<file path="src/rtl/uart_rx.sv">
// 8N1 UART receiver: synchronised rx line, mid-bit sampling timed from a
// half-bit divider latched at start detection, with framing/overrun reporting.
module uart_rx #(
    parameter int unsigned SYNC_STAGES = 2
) (
    input  logic        clock,
    input  logic        reset,
    input  logic [15:0] clock_div,
    input  logic        rx,
    input  logic        rx_ack,
    output logic [7:0]  rx_data,
    output logic        rx_valid,
    output logic        rx_error,
    output logic        rx_overrun,
    output logic        rx_busy
);

    typedef enum logic [2:0] {
        IDLE,
        START,
        DATA,
        STOP,
        BREAK
    } state_t;

    state_t                 state, state_next;
    logic [SYNC_STAGES-1:0] sync_q;
    logic                   rs;
    logic [15:0]            div_q, div_next, div_sel;
    logic [16:0]            timer, timer_next, bit_reload;
    logic [2:0]             idx, idx_next;
    logic [7:0]             shift, shift_next, data_next;
    logic                   valid_next, error_next, overrun_next;
    logic                   expired;

    // Preset to 1 so the line reads idle straight out of reset.
    always_ff @(posedge clock or negedge reset) begin
        if (!reset) sync_q <= '1;
        else        sync_q <= {sync_q[SYNC_STAGES-2:0], rx};
    end

    assign rs         = sync_q[SYNC_STAGES-1];
    assign div_sel    = (clock_div < 16'd2) ? 16'd2 : clock_div;
    assign bit_reload = {div_q, 1'b0} - 17'd1;
    assign expired    = (timer == '0);
    assign rx_busy    = (state != IDLE);

    always_ff @(posedge clock or negedge reset) begin
        if (!reset) begin
            state      <= IDLE;
            div_q      <= 16'd2;
            timer      <= '0;
            idx        <= '0;
            shift      <= '0;
            rx_data    <= '0;
            rx_valid   <= 1'b0;
            rx_error   <= 1'b0;
            rx_overrun <= 1'b0;
        end else begin
            state      <= state_next;
            div_q      <= div_next;
            timer      <= timer_next;
            idx        <= idx_next;
            shift      <= shift_next;
            rx_data    <= data_next;
            rx_valid   <= valid_next;
            rx_error   <= error_next;
            rx_overrun <= overrun_next;
        end
    end

    always_comb begin
        state_next   = state;
        div_next     = div_q;
        timer_next   = expired ? timer : timer - 17'd1;
        idx_next     = idx;
        shift_next   = shift;
        data_next    = rx_data;
        valid_next   = rx_valid & ~rx_ack;
        error_next   = 1'b0;
        overrun_next = 1'b0;

        case (state)
            IDLE: begin
                if (!rs) begin
                    state_next = START;
                    div_next   = div_sel;
                    timer_next = {1'b0, div_sel} - 17'd1;
                end
            end
            START: begin
                if (expired) begin
                    if (rs) begin
                        state_next = IDLE;
                    end else begin
                        state_next = DATA;
                        idx_next   = '0;
                        timer_next = bit_reload;
                    end
                end
            end
            DATA: begin
                if (expired) begin
                    shift_next[idx] = rs;
                    timer_next      = bit_reload;
                    if (idx == 3'd7) state_next = STOP;
                    else             idx_next   = idx + 3'd1;
                end
            end
            STOP: begin
                if (expired) begin
                    if (rs) begin
                        // A completing byte outranks a simultaneous ack.
                        data_next    = shift;
                        valid_next   = 1'b1;
                        overrun_next = rx_valid & ~rx_ack;
                        state_next   = IDLE;
                    end else begin
                        error_next = 1'b1;
                        state_next = BREAK;
                    end
                end
            end
            BREAK: begin
                if (rs) state_next = IDLE;
            end
            default: state_next = IDLE;
        endcase
    end

endmodule

</file>
<file path="config.mk">
export PLATFORM = asap7
export DESIGN_NAME = uart_rx
export DESIGN_NICKNAME = d
export VERILOG_FILES = /design/src/rtl/uart_rx.sv
export SDC_FILE = /design/constraint.sdc
export NUM_CORES = 1
export LEC_CHECK = 0
export BUFFER_PORTS_ARGS = -buffer_cell BUFx2_ASAP7_75t_R
export CAP_MARGIN = 20
export CORE_ASPECT_RATIO = 0.8
export CORE_UTILIZATION = 40
export CORNER = WC
export DETAILED_ROUTE_END_ITERATION = 6
export PLACE_DENSITY = 0.65
export SETUP_SLACK_MARGIN = 10.0
export SYNTH_ARGS = -nofsm -noshare
export SYNTH_HDL_FRONTEND = slang
export SYNTH_SLANG_ARGS = --single-unit
</file>
<file path="constraint.sdc">
# times in ps, capacitances in fF
create_clock -name clock -period 644 [get_ports clock]
set_input_delay 128.8 -clock clock [delete_from_list [all_inputs] [get_ports clock]]
set_output_delay 128.8 -clock clock [all_outputs]
set_load 5 [all_outputs]
</file>
==> results_dict.tcl, run 1 <==
set metrics [dict create \
    status "finished clean" \
    crit_buf_inv 0 \
    diodes 0 \
    grt_max_degree 45 \
    wl_m2_um 421 \
    syn_inst 366 \
    crit_type "reg2reg" \
    ys_top_cells_by_area "DFFASRHQNx1 (43%), XNOR2x2 (7.8%), AO21x1 (4.8%), NOR2x1 (3.9%), AND3x1 (3.4%)" \
    cap_viol_max_count 0 \
    synth_top_area_frac 0.426 \
    cp_max_fo 12 \
    finalSetupViolations 0 \
    avgSynthCellArea_um2 0.146 \
    skew_ps 6.40 \
    critPathSlowestCell "DFFASRHQNx1" \
    dr_wl_m4_um 85 \
    first_global_vias 3352 \
    finalCritPeriodShare 0.824 \
    synth-seq-cells 60 \
    fp.dieW_um 14.9 \
    viasPerCell 6.89 \
    first_pass_iters 3 \
    ir_drop_v 0.000857 \
    cpPeakStageDelay_ps 114 \
    cts_max_level 3 \
    wirelength_um 984 \
    grt_pass1_wl_um 1640 \
    cts_tree "done" \
    cts_setup_buffers 0 \
    antenna_left 0 \
    ctsHoldBuffers 0 \
    arrival_ps 612 \
    rows 37 \
    setup.worst_path.start_class "register" \
    cts.sinks 60 \
    worstSetupEndpointType "register" \
    finalSetupTns_ps 0 \
    nets 473 \
    layout-drive-gt1-share 0.273 \
    p_per_area_mw_per_mm2 3380 \
    min_period_ps 530 \
    synthFlopType "DFFASRHQNx1" \
    rsz0062_at_grt "no" \
    critPathRequiredTime_ps 726 \
    port_buffers 31 \
    initial_core_util 0.416 \
    overflow 0 \
    vias 3665 \
    numPlacedInstances 516 \
    die_y_um 12.3 \
    drt_iter0_drc 36 \
    cts-root-buf "BUFx4" \
    fmax_mhz 1890 \
    r2r_cells 6 \
    areaGrowthSynthToFinish_pct 14.6 \
    max_slew_margin 0.336 \
    async_reset_ff_frac 1.00 \
    dp_hpwl_um 723 \
    yosysSeqAreaShare 0.426 \
    cts_buffer_depth 2 \
    yosysUniqueCellTypes 35 \
    path_cells "AND5x2, AND4x1, OA211x2, OAI21x1, AO32x1, AO21x1" \
    yosys_warnings 1 \
    cts_resized 0 \
    netlist_top_cells_count "DFFASRHQNx1 (60), AO21x1 (29), INVx1 (28), XNOR2x2 (26), NOR2x1 (24)" \
    cts_buffers 9 \
    min_delay_path_depth 1 \
    die_area_um2 184 \
    io_pins 32 \
    critPathTopFamily "compound AO/OA/AOI/OAI gates" \
    slew_viol_final 0 \
    hold_class "in2reg" \
    wl_per_cell_um 1.85 \
    synth.most_common_cell "DFFASRHQNx1" \
    layoutNonFillerInstCount 532 \
    final_hold_viol_count 0 \
    worst_pin_slew_ps 213 \
    dr_wl_m3_um 457 \
    grt_use_total 0.0687 \
    drc_errors 0 \
    gp_congestion 0.555 \
    cp_num_cells 6 \
    synth_area_leader_cell "DFFASRHQNx1" \
    clk_pin_slew_ps 32 \
    syn_area_um2 53.4 \
    power.leakage_nw 585 \
    core_um2 128 \
    clock_latency_ps 91 \
]
-- layout make-up --
| class | count | area (µm²) |
|---|---|---|
| clock inverters | 2 | 0.160 |
| flip-flops and latches | 60 | 22.7 |
| inverters | 28 | 1.22 |
| repair buffers | 35 | 2.57 |
| fillers | 653 | 67.2 |
| tie cells | 60 | 2.62 |
| well taps | 74 | 2.16 |
| clock buffers | 14 | 1.75 |
| multi-input cells | 259 | 28.0 |
-- worst paths after layout --
path | startpoint | to | slack, ps
worst max register to register | timer[12]$_DFF_PN0_ | timer[14]$_DFF_PN0_ | 114
worst max-delay path | timer[12]$_DFF_PN0_ | timer[14]$_DFF_PN0_ | 114
min in group asynchronous | reset | rx_data[7]$_DFFE_PN0P_ | 72
worst min-delay path | rx | sync_q[0]$_DFF_PN1_ | 38
worst min register to register | sync_q[0]$_DFF_PN1_ | sync_q[1]$_DFF_PN1_ | 63
max in group asynchronous | reset | shift[6]$_DFFE_PN0P_ | 415
-- stage by stage --
stage | cell area (µm²) | hold slack [ps] | power [W] | setup WS [ps] | util
after detailed placement | 59.3 | 68.9 | 0.000137 | 110 | 0.462
after CTS | 61.2 | 33.5 | 0.000209 | 116 | 0.477
final | 61.2 | 37.5 | 0.000207 | 114 | 0.477
after global routing | 61.2 | 29.2 | 0.000215 | 100 | 0.477
after floorplan | 56.0 | 67.2 | 0.000129 | 158 | -
after global placement | 59.3 | 67.4 | 0.000137 | 113 | 0.462
-- registers in the layout, summed over array words and instances (netlist names) --
register / cells
rx_overrun: 1
sync_q: 2
rx_error: 1
rx_data: 8
rx_valid: 1
div_q: 16
shift: 8
idx: 3
state: 3
timer: 17
-- cell usage in the layout, fill, tap and decap left out, types with 3 or more instances in the layout --
master       count
OR2x2            3
AO32x1           6
NOR2x1          24
OR3x1           18
NAND2x1         20
AND4x1          10
AND2x2          16
AOI21x1         14
OA211x2          3
INVx1           28
AND5x1           6
TIEHIx1         60
OR5x1            4
BUFx4            9
XNOR2x1          5
XNOR2x2         26
AO221x1          8
DFFASRHQNx1     60
AO21x1          29
OR4x1            6
AND3x1          21
OA21x2          18
BUFx2           35
OAI21x1          8
-- per-layer routing --
| layer | track usage | share of wire |
|---|---|---|
| M2 | 0.164 | 0.43 |
| M3 | 0.129 | 0.46 |
| M4 | 0.0271 | 0.086 |
| M5 | 0.0180 | 0.019 |
| M6 | 0 | 0 |
| M7 | 0 | 0 |
-- kinds of logic after synthesis --
logic type      share of synthesized area
xor+xnor                            0.100
flops                               0.426
buf+inv                            0.0491
simple gates                        0.235
other cells                      0.000819
compound gates                      0.189
-- worst register-to-register path: cells and delay by family (launching register included) --
family | cells | stage delay, ps
flip-flops | 1 | 114
AND/OR/NAND/NOR | 2 | 189
AO/OA/AOI/OAI | 4 | 219
-- power by group --
part           switching [W]   total, W  internal [W]
registers          0.0000111  0.0000878     0.0000765
logic              0.0000187  0.0000483     0.0000292
clock network      0.0000309  0.0000710     0.0000401
total              0.0000607   0.000207      0.000146
Note: power is estimated with default switching activity, not from simulation.
==> run 2, diff against run 1 <==
- PLACE_DENSITY: 0.65 -> 0.67
- clock period: 644 -> 443 ps (I/O delays scaled with it)
==> run 2 against run 1 <==
  * Wire length increased by 6.1%
  * Critical path depth stayed put
  * Die area unchanged
  * Sequential share of layout area fell by 3.9 points
  * Clock skew is 0.76 ps lower
  * Combinational power is 100% higher
  * Non-clock buffer count is 86 higher
  * Clock power increased by 45%
  * Global-route usage is 0.36 points higher
  * Final cell count increased by 16%
  * Critical endpoint is now rx_data[5]$_DFFE_PN0P_
==> results_dict.tcl, run 2 (synthesized netlist as in run 1, its figures left out) <==
set metrics [dict create \
    final_hold_viol_count 0 \
    p_per_area_mw_per_mm2 4700 \
    cts_buffer_depth 2 \
    grt_use_total 0.0723 \
    die_area_um2 184 \
    finalPower_w 0.000321 \
    power.leakage_nw 739 \
    ir_drop_v 0.00183 \
    cap_viol_max_count 0 \
    reg_top3 "timer (17), div_q (16)" \
    cts_tree "done" \
    initial_core_util 0.416 \
    wirelength_um 1040 \
    p_int_w 0.000229 \
    rows 37 \
    rsz0062_at_grt "yes" \
    r2r_cells 6 \
    skew_ps 5.64 \
    numPlacedInstances 590 \
    largest_register_ffs 17 \
    dp_worst_setup_slack_ps -33.1 \
    drt_iter0_drc 86 \
    cts_buffers 9 \
    fmax_mhz 2290 \
    finalSetupViolations 0 \
    fin_ws_ps 6.83 \
    antenna_left 0 \
    clk_pin_slew_ps 31 \
    worstSetupEndpointType "register" \
    viasPerCell 6.48 \
    layoutNonFillerInstCount 618 \
    cts_max_level 3 \
    largest-register "timer" \
    gp_congestion 0.535 \
    finalSetupTns_ps 0 \
    worst_pin_slew_ps 213 \
    crit_type "reg2reg" \
    areaGrowthSynthToFinish_pct 28.1 \
    grt_max_degree 42 \
    p_sw_frac 0.284 \
    fp.dieW_um 14.9 \
    die_y_um 12.3 \
    clock_latency_ps 88 \
    final_cell_mix "BUFx2 (110), DFFASRHQNx1 (60), TIEHIx1 (60)" \
    first_global_vias 3671 \
    overflow 0 \
    clockPowerShare 0.321 \
    slew_viol_final 0 \
    nets 561 \
    max_slew_margin 0.335 \
    core_um2 128 \
    layout_commonest_cell "BUFx2" \
    layout-drive-gt1-share 0.397 \
    arrival_ps 495 \
    cts-root-buf "BUFx4" \
    hold_class "in2async" \
    critPathRequiredTime_ps 502 \
    cts.sinks 60 \
    status "finished clean" \
    timing.hold.ws_ps 24.5 \
    pwr-share-comb 0.308 \
    drc_errors 0 \
    grt_pass1_wl_um 1740 \
    setup.worst_path.start_class "register" \
    port_buffers 31 \
    diodes 0 \
    dp_hpwl_um 782 \
    io_pins 32 \
    wl_per_cell_um 1.69 \
    min_period_ps 436 \
    vias 4004 \
    cp_max_fo 9 \
    seqPwrFrac 0.371 \
    first_pass_iters 3 \
    finalCritPeriodShare 0.985 \
    p_sw_w 0.0000913 \
]
## run 2: changes by cell type in the layout (fill, tap and decap cells not counted), moves of 3 or more
cell    delta
BUFx3      +5
BUFx2     +75
AND4x2     +3
AND4x1     -3
BUFx6f     +4
## run 2: metrics by stage
step,util,area [µm²]
6_report,0.533,68.4
5_1_grt,0.533,68.4
4_1_cts,0.531,68.2
3_5_place_dp,0.508,65.2
3_3_place_gp,0.508,65.2
2_1_floorplan,-,56.7
## run 2: cell type report
type | instances | area, µm²
clock buffers | 14 | 1.85
multi-input cells | 261 | 28.6
tie cells | 60 | 2.62
inverters | 28 | 1.22
flip-flops and latches | 60 | 22.7
repair buffers | 121 | 9.24
well taps | 74 | 2.16
fillers | 660 | 60.0
## run 2: timing repair
action / CTS / global route
hold buffers: 1 / 0
endpoints found under the setup margin: 33 / 28
endpoints found under the hold margin: 1 / 0
gates cloned: 3 / 0
gates resized for setup: 7 / 1
setup buffers: 7 / 3
pin swaps: 4 / 6
## run 2: metal layers
metal  GRT usage  vias up  wire length [µm]
M1             -     1579                 -
M4        0.0240       14                83
M6             0        0                 0
M2         0.167     2238               427
M3         0.148      173               519
M7             0        -                 0
M5        0.0130        0                13
## run 2: path summary, 6_finish.rpt
kind                                           from                      to  slack [ps]
worst max-delay path            timer[13]$_DFF_PN0_  rx_data[5]$_DFFE_PN0P_           7
worst min register to register  sync_q[0]$_DFF_PN1_     sync_q[1]$_DFF_PN1_          68
worst min-delay path                          reset    rx_overrun$_DFF_PN0_          25
max in group asynchronous                     reset      idx[1]$_DFFE_PN0P_         280
min in group clock                               rx     sync_q[0]$_DFF_PN1_          25
worst max register to register  timer[13]$_DFF_PN0_  rx_data[5]$_DFFE_PN0P_           7
## run 2: power by group through the flow
stage	registers [W]	clock network, W	logic, W
after global routing	0.000120	0.000109	0.000103
after floorplan	0.000128	0	0.0000589
after global placement	0.000121	0	0.0000952
after detailed placement	0.000122	0	0.0000960
final	0.000119	0.000103	0.0000989
after CTS	0.000119	0.000105	0.0000973
## run 2: worst max-delay path, stage by stage (launching register included)
cell         delay [ps]
DFFASRHQNx1          97
AND5x2               68
AND4x2               71
BUFx3                38
AND4x2               62
BUFx6f               36
OA21x2               32
==> run 3, diff against run 2 <==
- CAP_MARGIN: 20 -> 25
- CELL_PAD_IN_SITES_DETAIL_PLACEMENT: default -> 1
- CELL_PAD_IN_SITES_GLOBAL_PLACEMENT: default -> 1
- PLACE_DENSITY: 0.67 -> 0.78
==> run 3 against run 2 <==
  * Clock power decreased by 4%
  * Final cell count up 0.81%
  * Worst setup slack worse by 3.6 ps
==> results_dict.tcl, run 3 (synthesized netlist as in run 1, its figures left out) <==
set metrics [dict create \
    slew_viol_final 0 \
    critPathSlowestCell "DFFASRHQNx1" \
    cts-root-buf "BUFx4" \
    rrSetupSlack_ps 3 \
    setup.worst_path.start_class "register" \
    ir_drop_v 0.00162 \
    gp_congestion 0.539 \
    largest-register "timer" \
    path_cells "AND5x2, AND4x2, BUFx6f, AND4x2, BUFx6f, OA21x2" \
    worstSetupEndpointType "register" \
    antenna_left 0 \
    fmax_mhz 2270 \
    layout-drive-gt1-share 0.408 \
    seqPwrFrac 0.374 \
    critPathTopFamily "simple AND/OR/NAND/NOR gates" \
    finalSetupViolations 0 \
    clock_latency_ps 90 \
    cp_num_cells 6 \
    fp.dieW_um 14.9 \
    layout_commonest_cell "BUFx2" \
    fin_ws_ps 3.19 \
    finalPower_w 0.000319 \
    cap_viol_max_count 0 \
    min_period_ps 440 \
    die_area_um2 184 \
    critPathRequiredTime_ps 501 \
    drc_errors 0 \
    cpPeakStageDelay_ps 98 \
    largest_register_ffs 17 \
    timing.hold.ws_ps 23.0 \
    power.leakage_nw 757 \
    p_per_area_mw_per_mm2 4630 \
    nets 564 \
    status "finished clean" \
    cp_max_fo 9 \
    rows 37 \
    max_slew_margin 0.456 \
    rsz0062_at_grt "yes" \
    r2r-start "timer[13]$_DFF_PN0_" \
    io_pins 32 \
    overflow 0 \
    finalCritPeriodShare 0.993 \
    clk_pin_slew_ps 30 \
    crit_type "reg2reg" \
    p_int_w 0.000226 \
    dp_hpwl_um 895 \
    vias 4123 \
    die_y_um 12.3 \
    cts_buffers 9 \
    initial_core_util 0.416 \
    r2r_cells 6 \
    wl_per_cell_um 1.91 \
    first_global_vias 3980 \
    dp_worst_setup_slack_ps -30.8 \
    port_buffers 31 \
    areaGrowthSynthToFinish_pct 29.1 \
    finalSetupTns_ps 0 \
    grt_use_total 0.0823 \
    drt_iter0_drc 103 \
    clockPowerShare 0.309 \
    cts_buffer_depth 2 \
    grt_pass1_wl_um 1940 \
    diodes 0 \
    pwr-share-comb 0.318 \
    viasPerCell 6.62 \
    first_pass_iters 4 \
    wirelength_um 1190 \
    reg_top3 "timer (17), div_q (16)" \
    arrival_ps 498 \
    worst_pin_slew_ps 174 \
    p_sw_w 0.0000931 \
    cts_max_level 3 \
    cts.sinks 60 \
    hold_class "in2async" \
    r2r_end "rx_data[0]$_DFFE_PN0P_" \
    skew_ps 6.02 \
    grt_max_degree 37 \
    crit_buf_inv 2 \
    final_cell_mix "BUFx2 (112), DFFASRHQNx1 (60), TIEHIx1 (60)" \
    cts_tree "done" \
    final_hold_viol_count 0 \
    core_um2 128 \
    p_sw_frac 0.291 \
]
==> run 3: per-layer routing <==
layer  routed length [µm]  GRT usage  share of wire  vias up
M1                      -          -              -     1584
M2                    446      0.176           0.37     2327
M3                    634      0.181           0.53      196
M4                     94     0.0248          0.079       16
M5                     17     0.0173          0.014        0
M6                      0          0              0        0
M7                      0          0              0        -
==> run 3: power groups by stage <==
stage	Clock, W	Combinational [W]	Sequential [W]
2_1_floorplan	0	0.0000589	0.000128
3_3_place_gp	0	0.0000954	0.000121
3_5_place_dp	0	0.0000970	0.000122
4_1_cts	0.000100	0.0000995	0.000119
5_1_grt	0.000104	0.000106	0.000120
6_report	0.0000986	0.000101	0.000119
==> run 3: cell type report <==
| class | count | area, µm² |
|---|---|---|
| fill | 910 | 59.5 |
| tie | 60 | 2.62 |
| sequential | 60 | 22.7 |
| clock buffer | 16 | 1.79 |
| tap | 74 | 2.16 |
| timing repair buffer | 124 | 9.74 |
| multi-input combinational | 261 | 28.6 |
| inverter | 28 | 1.22 |
==> run 3: through the flow <==
| stage | utilization | area, µm² | std cells |
|---|---|---|---|
| floorplan | - | 56.7 | 425 |
| global placement | 0.510 | 65.5 | 591 |
| detailed placement | 0.510 | 65.5 | 591 |
| CTS | 0.534 | 68.5 | 619 |
| global route | 0.537 | 68.9 | 623 |
| finish | 0.537 | 68.9 | 623 |
==> run 3: worst max path at each step <==
stage	start	to
2_1_floorplan	timer[0]$_DFF_PN0_	rx_data[0]$_DFFE_PN0P_
3_5_place_dp	clock_div[1]	timer[15]$_DFF_PN0_
3_3_place_gp	clock_div[1]	timer[15]$_DFF_PN0_
4_1_cts	timer[13]$_DFF_PN0_	shift[4]$_DFFE_PN0P_
6_report	timer[13]$_DFF_PN0_	rx_data[0]$_DFFE_PN0P_
5_1_grt	timer[4]$_DFF_PN0_	timer[15]$_DFF_PN0_
==> run 3: worst register-to-register path: cells and delay by family (launching register included) <==
kind / cells / stage delay, ps
and+or+nand+nor: 3 / 204
AOI/OAI and AO/OA: 1 / 33
buffers and inverters: 2 / 74
DFF: 1 / 98
==> run 3: what timing repair did <==
item / CTS / global route
pin swaps: 4 / 6
setup buffers: 8 / 4
gates cloned: 3 / 0
setup endpoints to repair: 34 / 30
hold buffers: 1 / 0
gates resized for setup: 11 / 4
hold endpoints to repair: 1 / 0
